### src/rtl/arith_chain_pkg.sv
// Shared constants and the final-operation mode encoding for the arith_chain pipeline.
package arith_chain_pkg;

  localparam int unsigned IN_W_DEF  = 5;
  localparam int unsigned OUT_W_DEF = 37;
  localparam int unsigned CNT_W     = 16;
  localparam int unsigned MODE_W    = 2;

  typedef enum logic [MODE_W-1:0] {
    MODE_ADD = 2'b00,
    MODE_SUB = 2'b01,
    MODE_MUL = 2'b10,
    MODE_XOR = 2'b11
  } mode_e;

endpackage

### src/rtl/arith_chain_slice.sv
// Generic valid/ready register slice with synchronous flush of the valid flag.
module arith_chain_slice #(
  parameter int unsigned W = 8
) (
  input  logic         clk,
  input  logic         rst_n,
  input  logic         flush,
  input  logic         up_valid,
  input  logic [W-1:0] up_data,
  output logic         up_ready_c,
  output logic         dn_valid,
  output logic [W-1:0] dn_data,
  input  logic         dn_ready
);

  logic         valid_q;
  logic [W-1:0] data_q;

  // Load when empty or when the held content leaves this cycle.
  assign up_ready_c = !valid_q || dn_ready;

  always_ff @(posedge clk or negedge rst_n) begin
    if (!rst_n) begin
      valid_q <= 1'b0;
      data_q  <= '0;
    end else begin
      if (flush) begin
        valid_q <= 1'b0;
      end else if (up_ready_c) begin
        valid_q <= up_valid;
      end
      if (up_ready_c && up_valid && !flush) begin
        data_q <= up_data;
      end
    end
  end

  assign dn_valid = valid_q;
  assign dn_data  = data_q;

endmodule

### src/rtl/arith_chain_pipe.sv
// Three-stage arithmetic chain x -> t0 -> t1 -> r with valid/ready flow control.
// Define ARITH_CHAIN_SAT_EN to clamp the result into [0, 2^OUT_W-1] instead of wrapping.
module arith_chain_pipe
  import arith_chain_pkg::*;
#(
  parameter int unsigned IN_W  = IN_W_DEF,
  parameter int unsigned OUT_W = OUT_W_DEF
) (
  input  logic              clk,
  input  logic              rst_n,
  input  logic              flush,
  input  logic [IN_W-1:0]   in_data,
  input  logic [MODE_W-1:0] in_mode,
  input  logic              in_valid,
  output logic              in_ready,
  output logic [OUT_W-1:0]  out_data,
  output logic              out_valid,
  input  logic              out_ready,
  output logic [CNT_W-1:0]  out_count
);

  localparam int unsigned T1_W = 2 * IN_W - 1;
  localparam int unsigned R_W  = 3 * IN_W + 1;
  localparam int unsigned P1_W = MODE_W + 2 * IN_W;
  localparam int unsigned P2_W = MODE_W + IN_W + T1_W;

  logic [IN_W-1:0]  sq_c;
  logic [IN_W-1:0]  tri_c;
  logic [IN_W-1:0]  t0_c;
  logic [P1_W-1:0]  p1_c;
  logic [P1_W-1:0]  q1;
  logic             v1;
  logic             rdy2;

  // S1: t0 from x alone; products are taken modulo 2^IN_W by width.
  always_comb begin
    sq_c  = in_data * in_data;
    tri_c = in_data * IN_W'(3);
    if (in_data[IN_W-2]) begin
      t0_c = tri_c;
    end else begin
      t0_c = sq_c & in_data;
    end
    p1_c = {in_mode, in_data, t0_c};
  end

  arith_chain_slice #(.W(P1_W)) u_s1 (
    .clk        (clk),
    .rst_n      (rst_n),
    .flush      (flush),
    .up_valid   (in_valid),
    .up_data    (p1_c),
    .up_ready_c (in_ready),
    .dn_valid   (v1),
    .dn_data    (q1),
    .dn_ready   (rdy2)
  );

  logic [IN_W-1:0]   x1;
  logic [IN_W-1:0]   t0_1;
  logic [MODE_W-1:0] m1;
  logic [T1_W-1:0]   t1_c;
  logic [P2_W-1:0]   p2_c;
  logic [P2_W-1:0]   q2;
  logic              v2;
  logic              rdy3;

  // S2: exact t1 = x * (t0 >> 1); x is consumed here.
  always_comb begin
    m1   = q1[P1_W-1:2*IN_W];
    x1   = q1[2*IN_W-1:IN_W];
    t0_1 = q1[IN_W-1:0];
    t1_c = T1_W'(x1) * T1_W'(t0_1[IN_W-1:1]);
    p2_c = {m1, t0_1, t1_c};
  end

  arith_chain_slice #(.W(P2_W)) u_s2 (
    .clk        (clk),
    .rst_n      (rst_n),
    .flush      (flush),
    .up_valid   (v1),
    .up_data    (p2_c),
    .up_ready_c (rdy2),
    .dn_valid   (v2),
    .dn_data    (q2),
    .dn_ready   (rdy3)
  );

  mode_e                  m2_c;
  logic [IN_W-1:0]        t0_2;
  logic [T1_W-1:0]        t1_2;
  logic signed [R_W-1:0]  a_c;
  logic signed [R_W-1:0]  b_c;
  logic signed [R_W-1:0]  r_c;
  logic [OUT_W-1:0]       res_c;

`ifdef ARITH_CHAIN_SAT_EN
  localparam int unsigned WIDE_W = ((R_W > OUT_W) ? R_W : OUT_W) + 2;
  localparam logic [WIDE_W-1:0] SAT_MAX = WIDE_W'({OUT_W{1'b1}});
  logic signed [WIDE_W-1:0] r_wide_c;
`endif

  // S3: exact signed result, then wrap or clamp into OUT_W bits.
  always_comb begin
    m2_c = mode_e'(q2[P2_W-1:P2_W-MODE_W]);
    t0_2 = q2[IN_W+T1_W-1:T1_W];
    t1_2 = q2[T1_W-1:0];
    a_c  = R_W'(t1_2);
    b_c  = R_W'(t0_2);
    r_c  = '0;
    case (m2_c)
      MODE_ADD: r_c = a_c + b_c;
      MODE_SUB: r_c = a_c - b_c;
      MODE_MUL: r_c = a_c * b_c;
      MODE_XOR: r_c = a_c ^ b_c;
      default:  r_c = '0;
    endcase
`ifdef ARITH_CHAIN_SAT_EN
    r_wide_c = WIDE_W'(r_c);
    if (r_wide_c[WIDE_W-1]) begin
      res_c = '0;
    end else if (r_wide_c > $signed(SAT_MAX)) begin
      res_c = '1;
    end else begin
      res_c = OUT_W'(r_wide_c);
    end
`else
    res_c = OUT_W'(r_c);
`endif
  end

  arith_chain_slice #(.W(OUT_W)) u_s3 (
    .clk        (clk),
    .rst_n      (rst_n),
    .flush      (flush),
    .up_valid   (v2),
    .up_data    (res_c),
    .up_ready_c (rdy3),
    .dn_valid   (out_valid),
    .dn_data    (out_data),
    .dn_ready   (out_ready)
  );

  logic [CNT_W-1:0] cnt_q;

  // Completed output transfers; flush leaves this alone.
  always_ff @(posedge clk or negedge rst_n) begin
    if (!rst_n) begin
      cnt_q <= '0;
    end else if (out_valid && out_ready) begin
      cnt_q <= cnt_q + CNT_W'(1);
    end
  end

  assign out_count = cnt_q;

endmodule

### config.mk
export PLATFORM = asap7
export DESIGN_NAME = arith_chain_pipe
export DESIGN_NICKNAME = d
export VERILOG_FILES = /design/src/rtl/arith_chain_pkg.sv /design/src/rtl/arith_chain_slice.sv /design/src/rtl/arith_chain_pipe.sv
export SDC_FILE = /design/constraint.sdc
export NUM_CORES = 1
export LEC_CHECK = 0
export BUFFER_PORTS_ARGS = -buffer_cell BUFx2_ASAP7_75t_R
export CORE_MARGIN = 3
export CORE_UTILIZATION = 50
export CORNER = TC
export DETAILED_ROUTE_END_ITERATION = 6
export HOLD_SLACK_MARGIN = 12.0
export PLACE_DENSITY = 0.79
export SLEW_MARGIN = 20
export SYNTH_ARGS = -nofsm -noshare
export SYNTH_HDL_FRONTEND = slang
export SYNTH_SLANG_ARGS = --single-unit
### constraint.sdc
# times in ps, capacitances in fF
create_clock -name clk -period 610 [get_ports clk]
set_input_delay 30.5 -clock clk [delete_from_list [all_inputs] [get_ports clk]]
set_output_delay 30.5 -clock clk [all_outputs]
set_load 0.5 [all_outputs]
; ---- After elaboration in Yosys (flattened, before gate mapping)
; Cells that the tools add are included.
[word_totals]
out_inout_bits = 55
word_cells = 45
register_bits = 63
in_bits = 12
[classes]
eq_ne = 3
n_mux = 8
bitwise = 2
n_addsub = 3
n_mul = 4
reduce_logical = 18
[ops]
columns = cell, n
row1 = $pmux W16 S4, 1
row2 = $add A16 B1 Y16 const B, 1
row3 = $mul A9 B5 Y14, 1
row4 = $add A9 B5 Y10, 1
row5 = $sub A9 B5 Y10, 1
row6 = $mul A5 B4 Y9, 1
row7 = $xor A9 B5 Y9, 1
row8 = $logic_and A1 B1 Y1, 7
row9 = $mux W1, 6
row10 = $reduce_bool A2 Y1, 3
row11 = $and A5 B5 Y5, 1
row12 = $mul A5 B2 Y5 const B, 1
row13 = $mul A5 B5 Y5, 1
row14 = $mux W5, 1
row15 = $eq A2 B2 Y1 const B, 2
row16 = $logic_not A1 Y1, 4
row17 = $logic_or A1 B1 Y1, 3
row18 = $eq A2 B1 Y1 const B, 1
row19 = $logic_not A2 Y1, 1

; ---- Logic depth before layout (Yosys ltp)
; Gate-level depths: netlist of the first run.
[logic_depth]
depth_word = 6
depth_mapped = 16
mapped_depth_nobuf = 15

; ---- Cells and area by module
; Synthesis of the first run repeated with hierarchy kept, for this count alone.
[hier_totals]
cells_unflattened = 757
area_unflattened_um2 = 98.721
[modules_own_cells]
columns = mod, area_per_inst_um2, cells_each, n_inst, seq_area_each_um2
row1 = arith_chain_pipe, 51.628, 447, 1, 6.065
row2 = arith_chain_slice at u_s3, 26.098, 171, 1, 14.405
row3 = arith_chain_slice at u_s2, 11.679, 78, 1, 6.444
row4 = arith_chain_slice at u_s1, 9.317, 61, 1, 4.928

; ---- Worst setup path after synthesis of the first run
; OpenSTA, ideal clock, no wires.
[synth_timing]
path_kind = register -> register
start = register u_s2.data_q[13] (netlist: u_s2.dn_data[13])
end = register u_s3.data_q[11] (netlist: u_s3.dn_data[11])
stages_incl_launch_ff = 15
setup_slack_ps = -6.8
period_less_slack_ps = 616.8
t_arrival_ps = 598.0
setup_time_ps = 18.8
required_ps = 591.2
path_buffers = 2
cell_sequence = DFFASRHQNx1 BUFx2 BUFx2 OR2x2 FAx1 FAx1 INVx1 FAx1 AO22x1 AO221x1 AO221x1 AND3x1 XNOR2x2 AO21x1 OA21x2
[synth_between]
elab_chain_cells = 2
elab_cells_between_ends = 3
classes_between = add/sub: 1 / mul: 1 / mux: 1
[synth_lines]
columns = element, line_no
row1 = start: declaration, arith_chain_slice.sv:17  ; logic [W-1:0] data_q;
row2 = start signal: assignment, arith_chain_slice.sv:33  ; data_q <= up_data;
row3 = $mul A9 B5 Y14 / $sub A9 B5 Y10 (equally long branches), "arith_chain_pipe.sv:114, arith_chain_pipe.sv:113"
row4 = $pmux W16 S4 (*), arith_chain_pipe.sv:111  ; case (m2_c)
row5 = end signal: assignment, arith_chain_slice.sv:33
row6 = end: declaration, arith_chain_slice.sv:17
; Every way passes the cells marked *; elsewhere a longest branch is shown, timed or not.
; A chain may end at the register's enable or synchronous reset.

; ---- Worst setup path after layout of the first run
[layout_timing]
start = register u_s2.data_q[12] (netlist: u_s2.dn_data[12])
end = register u_s3.data_q[11] (netlist: u_s3.dn_data[11])
; The elaborated chain is that of the path after synthesis.

==> results of run 1 <==
power by group:
part	switching (mW)	internal [mW]
Combinational	0.412	0.500
Sequential	0.0374	0.148
Clock	0.0425	0.0536
synthesized netlist by cell type (17+ instances only):
| cell | count |
|---|---|
| AND2x2 | 19 |
| OR2x2 | 29 |
| INVx1 | 94 |
| OA21x2 | 29 |
| DFFASRHQNx1 | 61 |
| AO21x1 | 29 |
| NAND2x1 | 27 |
| NOR2x1 | 63 |
| XNOR2x2 | 46 |
| OR3x1 | 17 |
| BUFx2 | 57 |
| FAx1 | 34 |
logic make-up after synthesis:
logic type / after synthesis / synth area share
other: 1 / 0.000552
xor gates and xnor gates: 58 / 0.118
and+or+nand+nor: 182 / 0.208
AOI/OAI and AO/OA: 118 / 0.171
DFF: 61 / 0.292
buffers and inverters: 151 / 0.104
adders and majority gates: 46 / 0.107
timing repair:
| action | 4_1_cts | 5_1_grt |
|---|---|---|
| pin swaps | 2 | 5 |
| setup buffers | 5 | 7 |
| hold endpoints to repair | 14 | 6 |
| endpoints found under the setup margin | 3 | 5 |
| hold buffers | 18 | 1 |
metal layers:
| layer | track usage | wire length, um | vias to the layer above |
|---|---|---|---|
| M1 | - | - | 2068 |
| M2 | 0.121 | 592 | 3082 |
| M3 | 0.115 | 786 | 283 |
| M4 | 0.0193 | 135 | 32 |
| M5 | 0.0110 | 32 | 2 |
| M6 | 0 | 0 | 0 |
| M7 | 0 | 0 | - |
worst reg2reg max path, delay by kind of cell (launching register included):
kind	cells	stage delay, ps
compound gates	5	144
xor+xnor	2	70
fa+ha+maj	3	156
buf+inv	1	19
flops	1	85
simple gates	4	100
worst max-delay path by stage:
stage,start,to,slack (ps),depth (start not counted)
6_report,u_s2.dn_data[12]$_DFFE_PN0P_,u_s3.dn_data[11]$_DFFE_PN0P_,18,15
5_1_grt,u_s2.dn_data[12]$_DFFE_PN0P_,u_s3.dn_data[11]$_DFFE_PN0P_,-7,14
4_1_cts,u_s2.dn_data[12]$_DFFE_PN0P_,u_s3.dn_data[11]$_DFFE_PN0P_,2,15
3_5_place_dp,u_s2.dn_data[11]$_DFFE_PN0P_,u_s3.dn_data[11]$_DFFE_PN0P_,-17,12
3_3_place_gp,u_s2.dn_data[11]$_DFFE_PN0P_,u_s3.dn_data[11]$_DFFE_PN0P_,-4,12
2_1_floorplan,u_s2.dn_data[13]$_DFFE_PN0P_,u_s3.dn_data[11]$_DFFE_PN0P_,0.6,14
placed cells by master, fill, tap and decap left out, types with 4 or more instances in the layout:
master,instances
INVx1,94
DFFASRHQNx1,61
FAx1,34
AO221x1,8
BUFx2,85
BUFx3,28
OR3x1,17
NAND2x1,27
AND3x1,13
XNOR2x2,46
OR4x1,5
OA211x2,8
AND2x2,19
AOI21x1,12
XOR2x2,10
NAND3x1,4
NOR2x1,63
OAI21x1,13
BUFx4,9
MAJx2,12
OA22x2,5
OR2x2,29
AO21x1,29
OA21x2,29
TIEHIx1,61
state kept, by name, summed over array words and instances (netlist names):
| name | flops |
|---|---|
| u_s3.dn_data | 15 |
| u_s1.dn_data | 11 |
| u_s3.dn_valid | 1 |
| u_s2.dn_valid | 1 |
| u_s1.dn_valid | 1 |
| u_s2.dn_data | 16 |
| out_count | 16 |
area by class of cell:
cell class                      count  area [sq um]
Multi-Input combinational cell    404          47.8
Tap cell                           90          2.62
Fill cell                         776          60.9
Timing Repair Buffer              116          9.08
Clock inverter                      2         0.146
Tie cell                           61          2.67
Sequential cell                    61          23.1
Inverter                           94          4.11
Clock buffer                       13          1.71
stage by stage:
| step | setup WS [ps] | hold slack (ps) |
|---|---|---|
| after global placement | -3.73 | 47.8 |
| final | 18.4 | 14.4 |
| after floorplan | 0.614 | 9.34 |
| after detailed placement | -17.4 | 48.4 |
| after CTS | 1.81 | 12.2 |
| after global routing | -7.44 | 12.0 |
==> metrics.csv, run 1 <==
stage,metric,value,unit
run_status,status,"complete, no violations",
clock_network,cts_tree,done,
place,place_inst,793,
timing,post-route-period-util,0.970,
logic_synthesis,async_reset_ff_frac,1.00,
worst_setup_path,crit_top_cell,FAx1,
power_and_ir_drop,power.total,1.19,mW
logic_synthesis,synth_area,79.3,sq um
clock_network,h-tree-depth,3,
logic_synthesis,synth_top_cell_by_area,DFFASRHQNx1,
timing,report.final.slew_viol_count,0,
floorplan,die_area,346,sq um
min_path,hp-class,input port to flip-flop,
place,io_buffers,66,
floorplan,die_w,18.6,um
worst_setup_path,ff2ff_path_depth,15,
clock_network,cts_buffers,9,
global_routing,grt_max_degree,62,
layout,fin_area,91.3,sq um
logic_synthesis,synthCells,617,
logic_synthesis,synth-seq-area-share,0.292,
global_routing,grt_overflow,0,
logic_synthesis,synthDistinctLibCells,36,
logic_synthesis,ys_ff_latch,61,
min_path,whs_path_depth,3,
worst_setup_path,crit_chain,NOR2x1 -> XNOR2x2 -> OR3x1 -> INVx1 -> NOR2x1 -> FAx1 -> FAx1 -> FAx1 -> OA22x2 -> AO221x1 -> AO221x1 -> AND3x1 -> XNOR2x2 -> AO21x1 -> OA21x2,
clock_network,root_buffer,BUFx4,
timing,worstMarginPinSlew,210,ps
worst_setup_path,r2r_end,u_s3.dn_data[11]$_DFFE_PN0P_,
route,wl,1550,um
layout,final_util,0.600,
logic_synthesis,yosys_warnings,1,
worst_setup_path,crit_type,flip-flop to flip-flop,
clock_network,cts-resized-gates,0,
run,cap_violations,0,
floorplan,rows,45,
route,vias,5467,
logic_synthesis,synth_top_area_frac,0.292,
worst_setup_path,cp_num_buf_inv,1,
timing,hold_violations,0,
layout,layout.cells.non_filler,841,
layout,diodes,0,
worst_setup_path,cp.arrival,637,ps
place,placed_cell_area,86.7,sq um
layout,fin_nets,793,
timing,max_freq,1690,MHz
timing,rsz0062_at_grt,yes,
floorplan,coreArea,152,sq um
route,ant_nets,0,
clock_network,clock_sinks,61,
clock_network,clkTransAtPathRegs,20,ps
worst_setup_path,crit_slowest_cell,DFFASRHQNx1,
power_and_ir_drop,power_leakage,62.2,nW
timing,max_slew_margin,0.343,
route,drcViolationCount,0,
power_and_ir_drop,p_per_area,13100,mW/mm^2
place,hpwl,1280,um
logic_synthesis,syn_area_per_cell,0.128,sq um
route,wl_per_cell,1.84,um
route,drt_pass1_iterations,4,
timing,setup_viol,0,
global_routing,grt_pass1_wl,2540,um
global_routing,track_usage,0.0550,
floorplan,die_h,18.6,um
route,viasPerCell,6.50,
global_routing,first_global_vias,5245,
place,gp_congestion,0.564,
clock_network,clock_latency,63,ps
floorplan,start_util,0.521,
layout,drive_gt1_frac,0.391,
clock_network,clk_path_buf_depth,2,
worst_setup_path,cp-end-kind,flip-flop,
logic_synthesis,synth-main-ff-cell,DFFASRHQNx1,
worst_setup_path,cp_top_family,adder cells,
worst_setup_path,cp_data_required_time,655,ps
worst_setup_path,crit_fanout,7,
layout,area_growth,15.2,%
power_and_ir_drop,peakVddDrop,6410,uV
floorplan,io_pins,67,
worst_setup_path,critPathMaxStageDelay,85,ps
worst_setup_path,reg2reg_from,u_s2.dn_data[12]$_DFFE_PN0P_,
timing,finalSetupTns,0,ps
worst_setup_path,rrSetupSlack,18,ps
route,drtIter0Drc,122,
timing,finalClockSkew,3.91,ps
min_path,hold_start,in_data[0],
min_path,min_to,u_s1.dn_data[5]$_DFFE_PN0P_,
timing,period_needed,592,ps
worst_setup_path,start_kind,flip-flop,
logic_synthesis,synthTopCellsByArea,"DFFASRHQNx1 (29%), XNOR2x2 (9.3%), FAx1 (8.8%)",
Note: power is estimated with default switching activity, not from simulation.
==> run 2, diff against run 1 <==
- BUFFER_PORTS_ARGS: -buffer_cell BUFx2_ASAP7_75t_R -> -buffer_cell BUFx3_ASAP7_75t_R
- HOLD_SLACK_MARGIN: 12.0 -> default
==> metrics.csv, run 2 (same netlist as run 1, synthesis figures left out) <==
stage,metric,value,unit,change
run_status,status,"complete, no violations",,unchanged
worst_setup_path,cp-end-kind,flip-flop,,unchanged
layout,layout.cells.non_filler,829,,was 841
floorplan,start_util,0.521,,unchanged
clock_network,root_buffer,BUFx4,,unchanged
clock_network,clk_path_buf_depth,2,,unchanged
layout,final_cell_mix,"INVx1 (94), BUFx3 (87), NOR2x1 (63), DFFASRHQNx1 (61), TIEHIx1 (61)",,"was INVx1 (94), BUFx2 (85), NOR2x1 (63), DFFASRHQNx1 (61), TIEHIx1 (61)"
clock_network,cts_buffers,9,,unchanged
worst_setup_path,crit_top_cell,FAx1,,unchanged
route,drcViolationCount,0,,unchanged
floorplan,die_h,18.6,um,unchanged
global_routing,grt_overflow,0,,unchanged
power_and_ir_drop,peakVddDrop,6440,uV,was 6410 uV
layout,nFillCells,750,,was 776
timing,worstMarginPinSlew,195,ps,was 210 ps
timing,max_freq,1700,MHz,was 1690 MHz
floorplan,rows,45,,unchanged
worst_setup_path,crit_chain,NOR2x1 -> XNOR2x2 -> OR3x1 -> INVx1 -> NOR2x1 -> FAx1 -> FAx1 -> FAx1 -> OA22x2 -> AO221x1 -> AO221x1 -> AND3x1 -> XNOR2x2 -> AO21x1 -> OA21x2,,unchanged
layout,area_growth,15.1,%,was 15.2%
route,ant_nets,0,,unchanged
route,wl_per_cell,1.86,um,was 1.84 um
worst_setup_path,crit_slowest_cell,DFFASRHQNx1,,unchanged
timing,report.final.slew_viol_count,0,,unchanged
run,cap_violations,0,,unchanged
worst_setup_path,critPathMaxStageDelay,85,ps,about the same
timing,rsz0062_at_grt,no,,was yes
place,io_buffers,66,,unchanged
timing,post-route-period-util,0.963,,was 0.970
power_and_ir_drop,switching_share,0.414,,was 0.412
floorplan,die_area,346,sq um,unchanged
power_and_ir_drop,internal-power,703,uW,was 702 uW
layout,drive_gt1_frac,0.382,,was 0.391
worst_setup_path,cp.arrival,633,ps,was 637 ps
route,viasPerCell,6.44,,was 6.50
power_and_ir_drop,power_leakage,63.2,nW,was 62.2 nW
power_and_ir_drop,p_switching,496,uW,was 492 uW
worst_setup_path,crit_fanout,7,,unchanged
route,drtIter0Drc,149,,was 122
min_path,min_to,u_s1.dn_data[9]$_DFFE_PN0P_,,was u_s1.dn_data[5]$_DFFE_PN0P_
power_and_ir_drop,p_comb_frac,0.766,,was 0.764
route,wl,1540,um,was 1550 um
clock_network,clock_latency,63,ps,about the same
layout,layout_commonest_cell,INVx1,,unchanged
worst_setup_path,start_kind,flip-flop,,unchanged
global_routing,grt_pass1_wl,2450,um,was 2540 um
power_and_ir_drop,p_per_area,13100,mW/mm^2,about the same
timing,hold_violations,0,,unchanged
timing,setup_ws,22.7,ps,was 18.4 ps
clock_network,cts_tree,done,,unchanged
timing,max_slew_margin,0.392,,was 0.343
timing,period_needed,587,ps,was 592 ps
clock_network,clkTransAtPathRegs,21,ps,was 20 ps
min_path,whs_path_depth,3,,unchanged
clock_network,cts-resized-gates,0,,unchanged
worst_setup_path,crit_type,flip-flop to flip-flop,,unchanged
floorplan,coreArea,152,sq um,unchanged
power_and_ir_drop,pwr-share-clk,0.081,,about the same
global_routing,first_global_vias,5027,,was 5245
timing,finalClockSkew,4.07,ps,was 3.91 ps
place,place_ws,-14.6,ps,was -17.4 ps
clock_network,clock_sinks,61,,unchanged
layout,diodes,0,,unchanged
worst_setup_path,reg2reg_from,u_s2.dn_data[12]$_DFFE_PN0P_,,unchanged
floorplan,die_w,18.6,um,unchanged
timing,setup_viol,0,,unchanged
global_routing,grt_max_degree,62,,unchanged
worst_setup_path,r2r_end,u_s3.dn_data[11]$_DFFE_PN0P_,,unchanged
place,place_inst,791,,was 793
global_routing,track_usage,0.0542,,was 0.0550
place,hpwl,1270,um,was 1280 um
power_and_ir_drop,seqPwrFrac,0.154,,was 0.155
worst_setup_path,rrSetupSlack,23,ps,was 18 ps
worst_setup_path,cp_data_required_time,656,ps,was 655 ps
route,drt_pass1_iterations,4,,unchanged
layout,fin_nets,781,,was 793
min_path,hold_start,in_data[4],,was in_data[0]
floorplan,io_pins,67,,unchanged
clock_network,h-tree-depth,3,,unchanged
route,vias,5338,,was 5467
min_path,hp-class,input port to flip-flop,,unchanged
place,gp_congestion,0.581,,was 0.564
worst_setup_path,ff2ff_path_depth,15,,unchanged
## run 2: changes by cell type in the layout (fill, tap and decap cells not counted)
cell,previous run,this run
BUFx2,85,15
BUFx3,28,87
BUFx6f,3,2
## run 2: worst max-delay path, delay by kind of cell, from the launching register on
| kind | cells | cell delay, ps |
|---|---|---|
| buffers and inverters | 1 | 18 |
| adders and majority gates | 3 | 153 |
| AOI/OAI and AO/OA | 5 | 145 |
| xor gates and xnor gates | 2 | 69 |
| and+or+nand+nor | 4 | 97 |
| DFF | 1 | 85 |
## run 2: per-stage QoR
| stage | power [mW] | utilization | hold WS (ps) | TNS, ps | cell area [sq um] |
|---|---|---|---|---|---|
| 6_report | 1.20 | 0.599 | 4.43 | 0 | 91.2 |
| 5_1_grt | 1.25 | 0.599 | 1.22 | 0 | 91.2 |
| 4_1_cts | 1.19 | 0.593 | 0.334 | 0 | 90.3 |
| 3_5_place_dp | 1.09 | 0.575 | 44.6 | -19.5 | 87.5 |
| 3_3_place_gp | 1.07 | 0.575 | 44.6 | 0 | 87.5 |
| 2_1_floorplan | 0.949 | - | 9.34 | 0 | 81.9 |
## run 2: final cells by class
class	instances	area, sq um	area share
Multi-Input combinational cell	404	47.8	0.524
Timing Repair Buffer	104	9.00	0.0986
Sequential cell	61	23.1	0.254
Inverter	94	4.11	0.0451
Tap cell	90	2.62	0.0288
Clock inverter	2	0.146	0.00160
Clock buffer	13	1.71	0.0187
Tie cell	61	2.67	0.0293
## run 2: metal layers
metal  track usage  vias up  wire, um  part of all wire
M6               0        0         0                 0
M4          0.0200       32       135             0.088
M2           0.118     2990       597              0.39
M5          0.0104        0        28             0.018
M7               0        -         0                 0
M3           0.113      273       777              0.50
M1               -     2043         -                 -
## run 2: power groups by stage
| stage | combinational [mW] | sequential [mW] | clock (mW) |
|---|---|---|---|
| finish | 0.918 | 0.184 | 0.0967 |
| CTS | 0.911 | 0.184 | 0.0980 |
| floorplan | 0.782 | 0.168 | 0 |
| detailed placement | 0.901 | 0.187 | 0 |
| global route | 0.962 | 0.187 | 0.101 |
| global placement | 0.884 | 0.186 | 0 |
## run 2: worst max-delay path by stage
stage / cells after the start / to / from
6_report: 15 / u_s3.dn_data[11]$_DFFE_PN0P_ / u_s2.dn_data[12]$_DFFE_PN0P_
3_3_place_gp: 12 / u_s3.dn_data[11]$_DFFE_PN0P_ / u_s2.dn_data[12]$_DFFE_PN0P_
5_1_grt: 15 / u_s3.dn_data[11]$_DFFE_PN0P_ / u_s2.dn_data[12]$_DFFE_PN0P_
2_1_floorplan: 14 / u_s3.dn_data[11]$_DFFE_PN0P_ / u_s2.dn_data[13]$_DFFE_PN0P_
3_5_place_dp: 12 / u_s3.dn_data[11]$_DFFE_PN0P_ / u_s2.dn_data[12]$_DFFE_PN0P_
4_1_cts: 15 / u_s3.dn_data[11]$_DFFE_PN0P_ / u_s2.dn_data[12]$_DFFE_PN0P_
## run 2: what timing repair did
item / 4_1_cts / 5_1_grt
hold endpoints to repair: 34 / 2
hold buffers: 13 / 2
endpoints found under the setup margin: 3 / 4
setup buffers: 1 / 5
pin swaps: 1 / 6
==> run 3, diff against run 2 <==
- CAP_MARGIN: default -> 20
- CORE_ASPECT_RATIO: default -> 1.5
- SLEW_MARGIN: 20 -> 10
==> metrics.csv, run 3 (same netlist as run 1, synthesis figures left out) <==
stage,metric,value,unit,change
power_and_ir_drop,p_comb_frac,0.763,,was 0.766
worst_setup_path,crit_type,flip-flop to flip-flop,,unchanged
worst_setup_path,cp-end-kind,flip-flop,,unchanged
timing,max_freq,1690,MHz,was 1700 MHz
timing,finalClockSkew,4.42,ps,was 4.07 ps
power_and_ir_drop,power_leakage,62.9,nW,was 63.2 nW
place,io_buffers,66,,unchanged
timing,hold_violations,0,,unchanged
worst_setup_path,cp_top_family,adder cells,,unchanged
layout,layout_commonest_cell,INVx1,,unchanged
layout,area_growth,16.0,%,was 15.1%
layout,nFillCells,775,,was 750
floorplan,die_area,349,sq um,was 346 sq um
power_and_ir_drop,p_per_area,13000,mW/mm^2,was 13100 mW/mm^2
worst_setup_path,critPathMaxStageDelay,84,ps,was 85 ps
worst_setup_path,cp_num_buf_inv,2,,was 1
layout,fin_nets,783,,was 781
global_routing,grt_overflow,0,,unchanged
power_and_ir_drop,seqPwrFrac,0.155,,was 0.154
route,ant_nets,0,,unchanged
worst_setup_path,start_kind,flip-flop,,unchanged
power_and_ir_drop,p_switching,489,uW,was 496 uW
route,wl_m3,888,um,was 777 um
power_and_ir_drop,internal-power,704,uW,was 703 uW
clock_network,root_buffer,BUFx4,,unchanged
global_routing,first_global_vias,5135,,was 5027
floorplan,rows,56,,was 45
floorplan,start_util,0.514,,was 0.521
place,hpwl,1300,um,was 1270 um
layout,multi_input_area,47.8,sq um,unchanged
route,vias,5243,,was 5338
global_routing,grt_pass1_wl,2460,um,was 2450 um
timing,post-route-period-util,0.969,,was 0.963
worst_setup_path,crit_fanout,7,,unchanged
worst_setup_path,cp.arrival,637,ps,was 633 ps
route,wl,1520,um,was 1540 um
timing,max_slew_margin,0.388,,was 0.392
route,viasPerCell,6.14,,was 6.44
layout,final_cell_mix,"INVx1 (94), BUFx3 (90), NOR2x1 (63), DFFASRHQNx1 (61), TIEHIx1 (61)",,"was INVx1 (94), BUFx3 (87), NOR2x1 (63), DFFASRHQNx1 (61), TIEHIx1 (61)"
route,wl_per_cell,1.78,um,was 1.86 um
run,cap_violations,0,,unchanged
min_path,hp-class,input port to async pin,,was input port to flip-flop
layout,drive_gt1_frac,0.384,,was 0.382
timing,worstMarginPinSlew,196,ps,was 195 ps
global_routing,grt_max_degree,62,,unchanged
power_and_ir_drop,peakVddDrop,8030,uV,was 6440 uV
clock_network,h-tree-depth,3,,unchanged
layout,diodes,0,,unchanged
power_and_ir_drop,switching_share,0.410,,was 0.414
route,wl_m4,104,um,was 135 um
worst_setup_path,crit_chain,OR2x2 -> FAx1 -> FAx1 -> INVx1 -> FAx1 -> INVx1 -> FAx1 -> OA22x2 -> AO221x1 -> AO221x1 -> AND3x1 -> XNOR2x2 -> AO21x1 -> OA21x2,,was NOR2x1 -> XNOR2x2 -> OR3x1 -> INVx1 -> NOR2x1 -> FAx1 -> FAx1 -> FAx1 -> OA22x2 -> AO221x1 -> AO221x1 -> AND3x1 -> XNOR2x2 -> AO21x1 -> OA21x2
clock_network,clkTransAtPathRegs,23,ps,was 21 ps
worst_setup_path,cp_data_required_time,656,ps,about the same
clock_network,cts_buffers,9,,unchanged
route,drcViolationCount,0,,unchanged
power_and_ir_drop,pwr-share-clk,0.083,,was 0.081
clock_network,clock_latency,63,ps,about the same
place,gp_congestion,0.576,,was 0.581
clock_network,cts_tree,done,,unchanged
route,drtIter0Drc,114,,was 149
layout,seq_area,23.1,sq um,unchanged
worst_setup_path,crit_slowest_cell,DFFASRHQNx1,,unchanged
global_routing,track_usage,0.0535,,was 0.0542
clock_network,clk_path_buf_depth,2,,unchanged
worst_setup_path,crit_top_cell,FAx1,,unchanged
power_and_ir_drop,power.total,1.19,mW,was 1.20 mW
timing,report.final.slew_viol_count,0,,unchanged
route,drt-m2-wl,497,um,was 597 um
floorplan,io_pins,67,,unchanged
worst_setup_path,rrSetupSlack,19,ps,was 23 ps
timing,setup_viol,0,,unchanged
clock_network,cts-resized-gates,0,,unchanged
route,drt_pass1_iterations,4,,unchanged
run_status,status,"complete, no violations",,unchanged
floorplan,die_w,16.3,um,was 18.6 um
timing,period_needed,591,ps,was 587 ps
clock_network,clock_sinks,61,,unchanged
route,top_layer_used,M5,,unchanged
floorplan,die_h,21.4,um,was 18.6 um
layout,final_util,0.596,,was 0.599
floorplan,coreArea,154,sq um,was 152 sq um
[run 3: cell types whose count changed in the layout (fill, tap and decap cells not counted)]
| cell | change |
|---|---|
| BUFx2 | +2 |
| BUFx3 | +3 |
| BUFx6f | -2 |
| BUFx8 | -1 |
| INVx3 | -2 |
| INVx4 | +2 |
| INVx6 | +1 |
[run 3: layout make-up]
cell class / count / share of cell area
multi-input combinational: 404 / 0.520
sequential: 61 / 0.252
timing repair buffer: 106 / 0.0983
inverter: 94 / 0.0447
tap: 112 / 0.0355
tie: 61 / 0.0290
clock buffer: 13 / 0.0174
clock inverter: 3 / 0.00317
[run 3: worst paths after layout]
kind                                              start                      endpoint  cells after the start
setup / recovery           u_s2.dn_data[13]$_DFFE_PN0P_  u_s3.dn_data[11]$_DFFE_PN0P_                     14
hold / removal                                    rst_n     out_count[15]$_DFFE_PN0P_                      2
setup reg to reg           u_s2.dn_data[13]$_DFFE_PN0P_  u_s3.dn_data[11]$_DFFE_PN0P_                     14
hold reg to reg            u_s3.dn_data[13]$_DFFE_PN0P_  u_s3.dn_data[13]$_DFFE_PN0P_                      1
max in group asynchronous                         rst_n   u_s2.dn_data[8]$_DFFE_PN0P_                      2
min in group clk                             in_data[1]   u_s1.dn_data[6]$_DFFE_PN0P_                      3
[run 3: power by group through the flow]
stage	clock network, mW	logic (mW)	registers (mW)
after floorplan	0	0.782	0.168
after global placement	0	0.883	0.187
after detailed placement	0	0.893	0.189
after CTS	0.0995	0.910	0.185
after global routing	0.103	0.950	0.187
final	0.0985	0.910	0.185
[run 3: worst reg2reg max path, stage by stage, from the launching register on]
cell and delay [ps]:
DFFASRHQNx1 84, OR2x2 37, FAx1 58, FAx1 47, INVx1 19, FAx1 73
INVx1 29, FAx1 35, OA22x2 37, AO221x1 37, AO221x1 32, AND3x1 19
XNOR2x2 28, AO21x1 18, OA21x2 21
[run 3: metal layers]
| metal | GRT usage | vias to the layer above |
|---|---|---|
| M3 | 0.129 | 178 |
| M1 | - | 2050 |
| M7 | 0 | - |
| M2 | 0.0969 | 2975 |
| M6 | 0 | 0 |
| M4 | 0.0165 | 40 |
| M5 | 0.0122 | 0 |
[run 3: repair_timing]
action	CTS	global route
pin swaps	1	1
hold buffers	15	1
setup endpoints to repair	1	3
hold endpoints to repair	37	1
setup buffers	2	4
[run 3: metrics by stage]
step / std cells / hold WS, ps / worst slack [ps] / cell area, sq um / setup TNS (ps)
5_1_grt: 854 / 3.76 / -0.106 / 91.9 / -0.106
3_5_place_dp: 816 / 44.6 / -1.22 / 88.4 / -1.22
6_report: 854 / 2.50 / 18.7 / 91.9 / 0
3_3_place_gp: 816 / 44.5 / 7.64 / 88.4 / 0
2_1_floorplan: 677 / 9.34 / 0.614 / 81.9 / 0
4_1_cts: 849 / 1.05 / 10.3 / 91.5 / 0
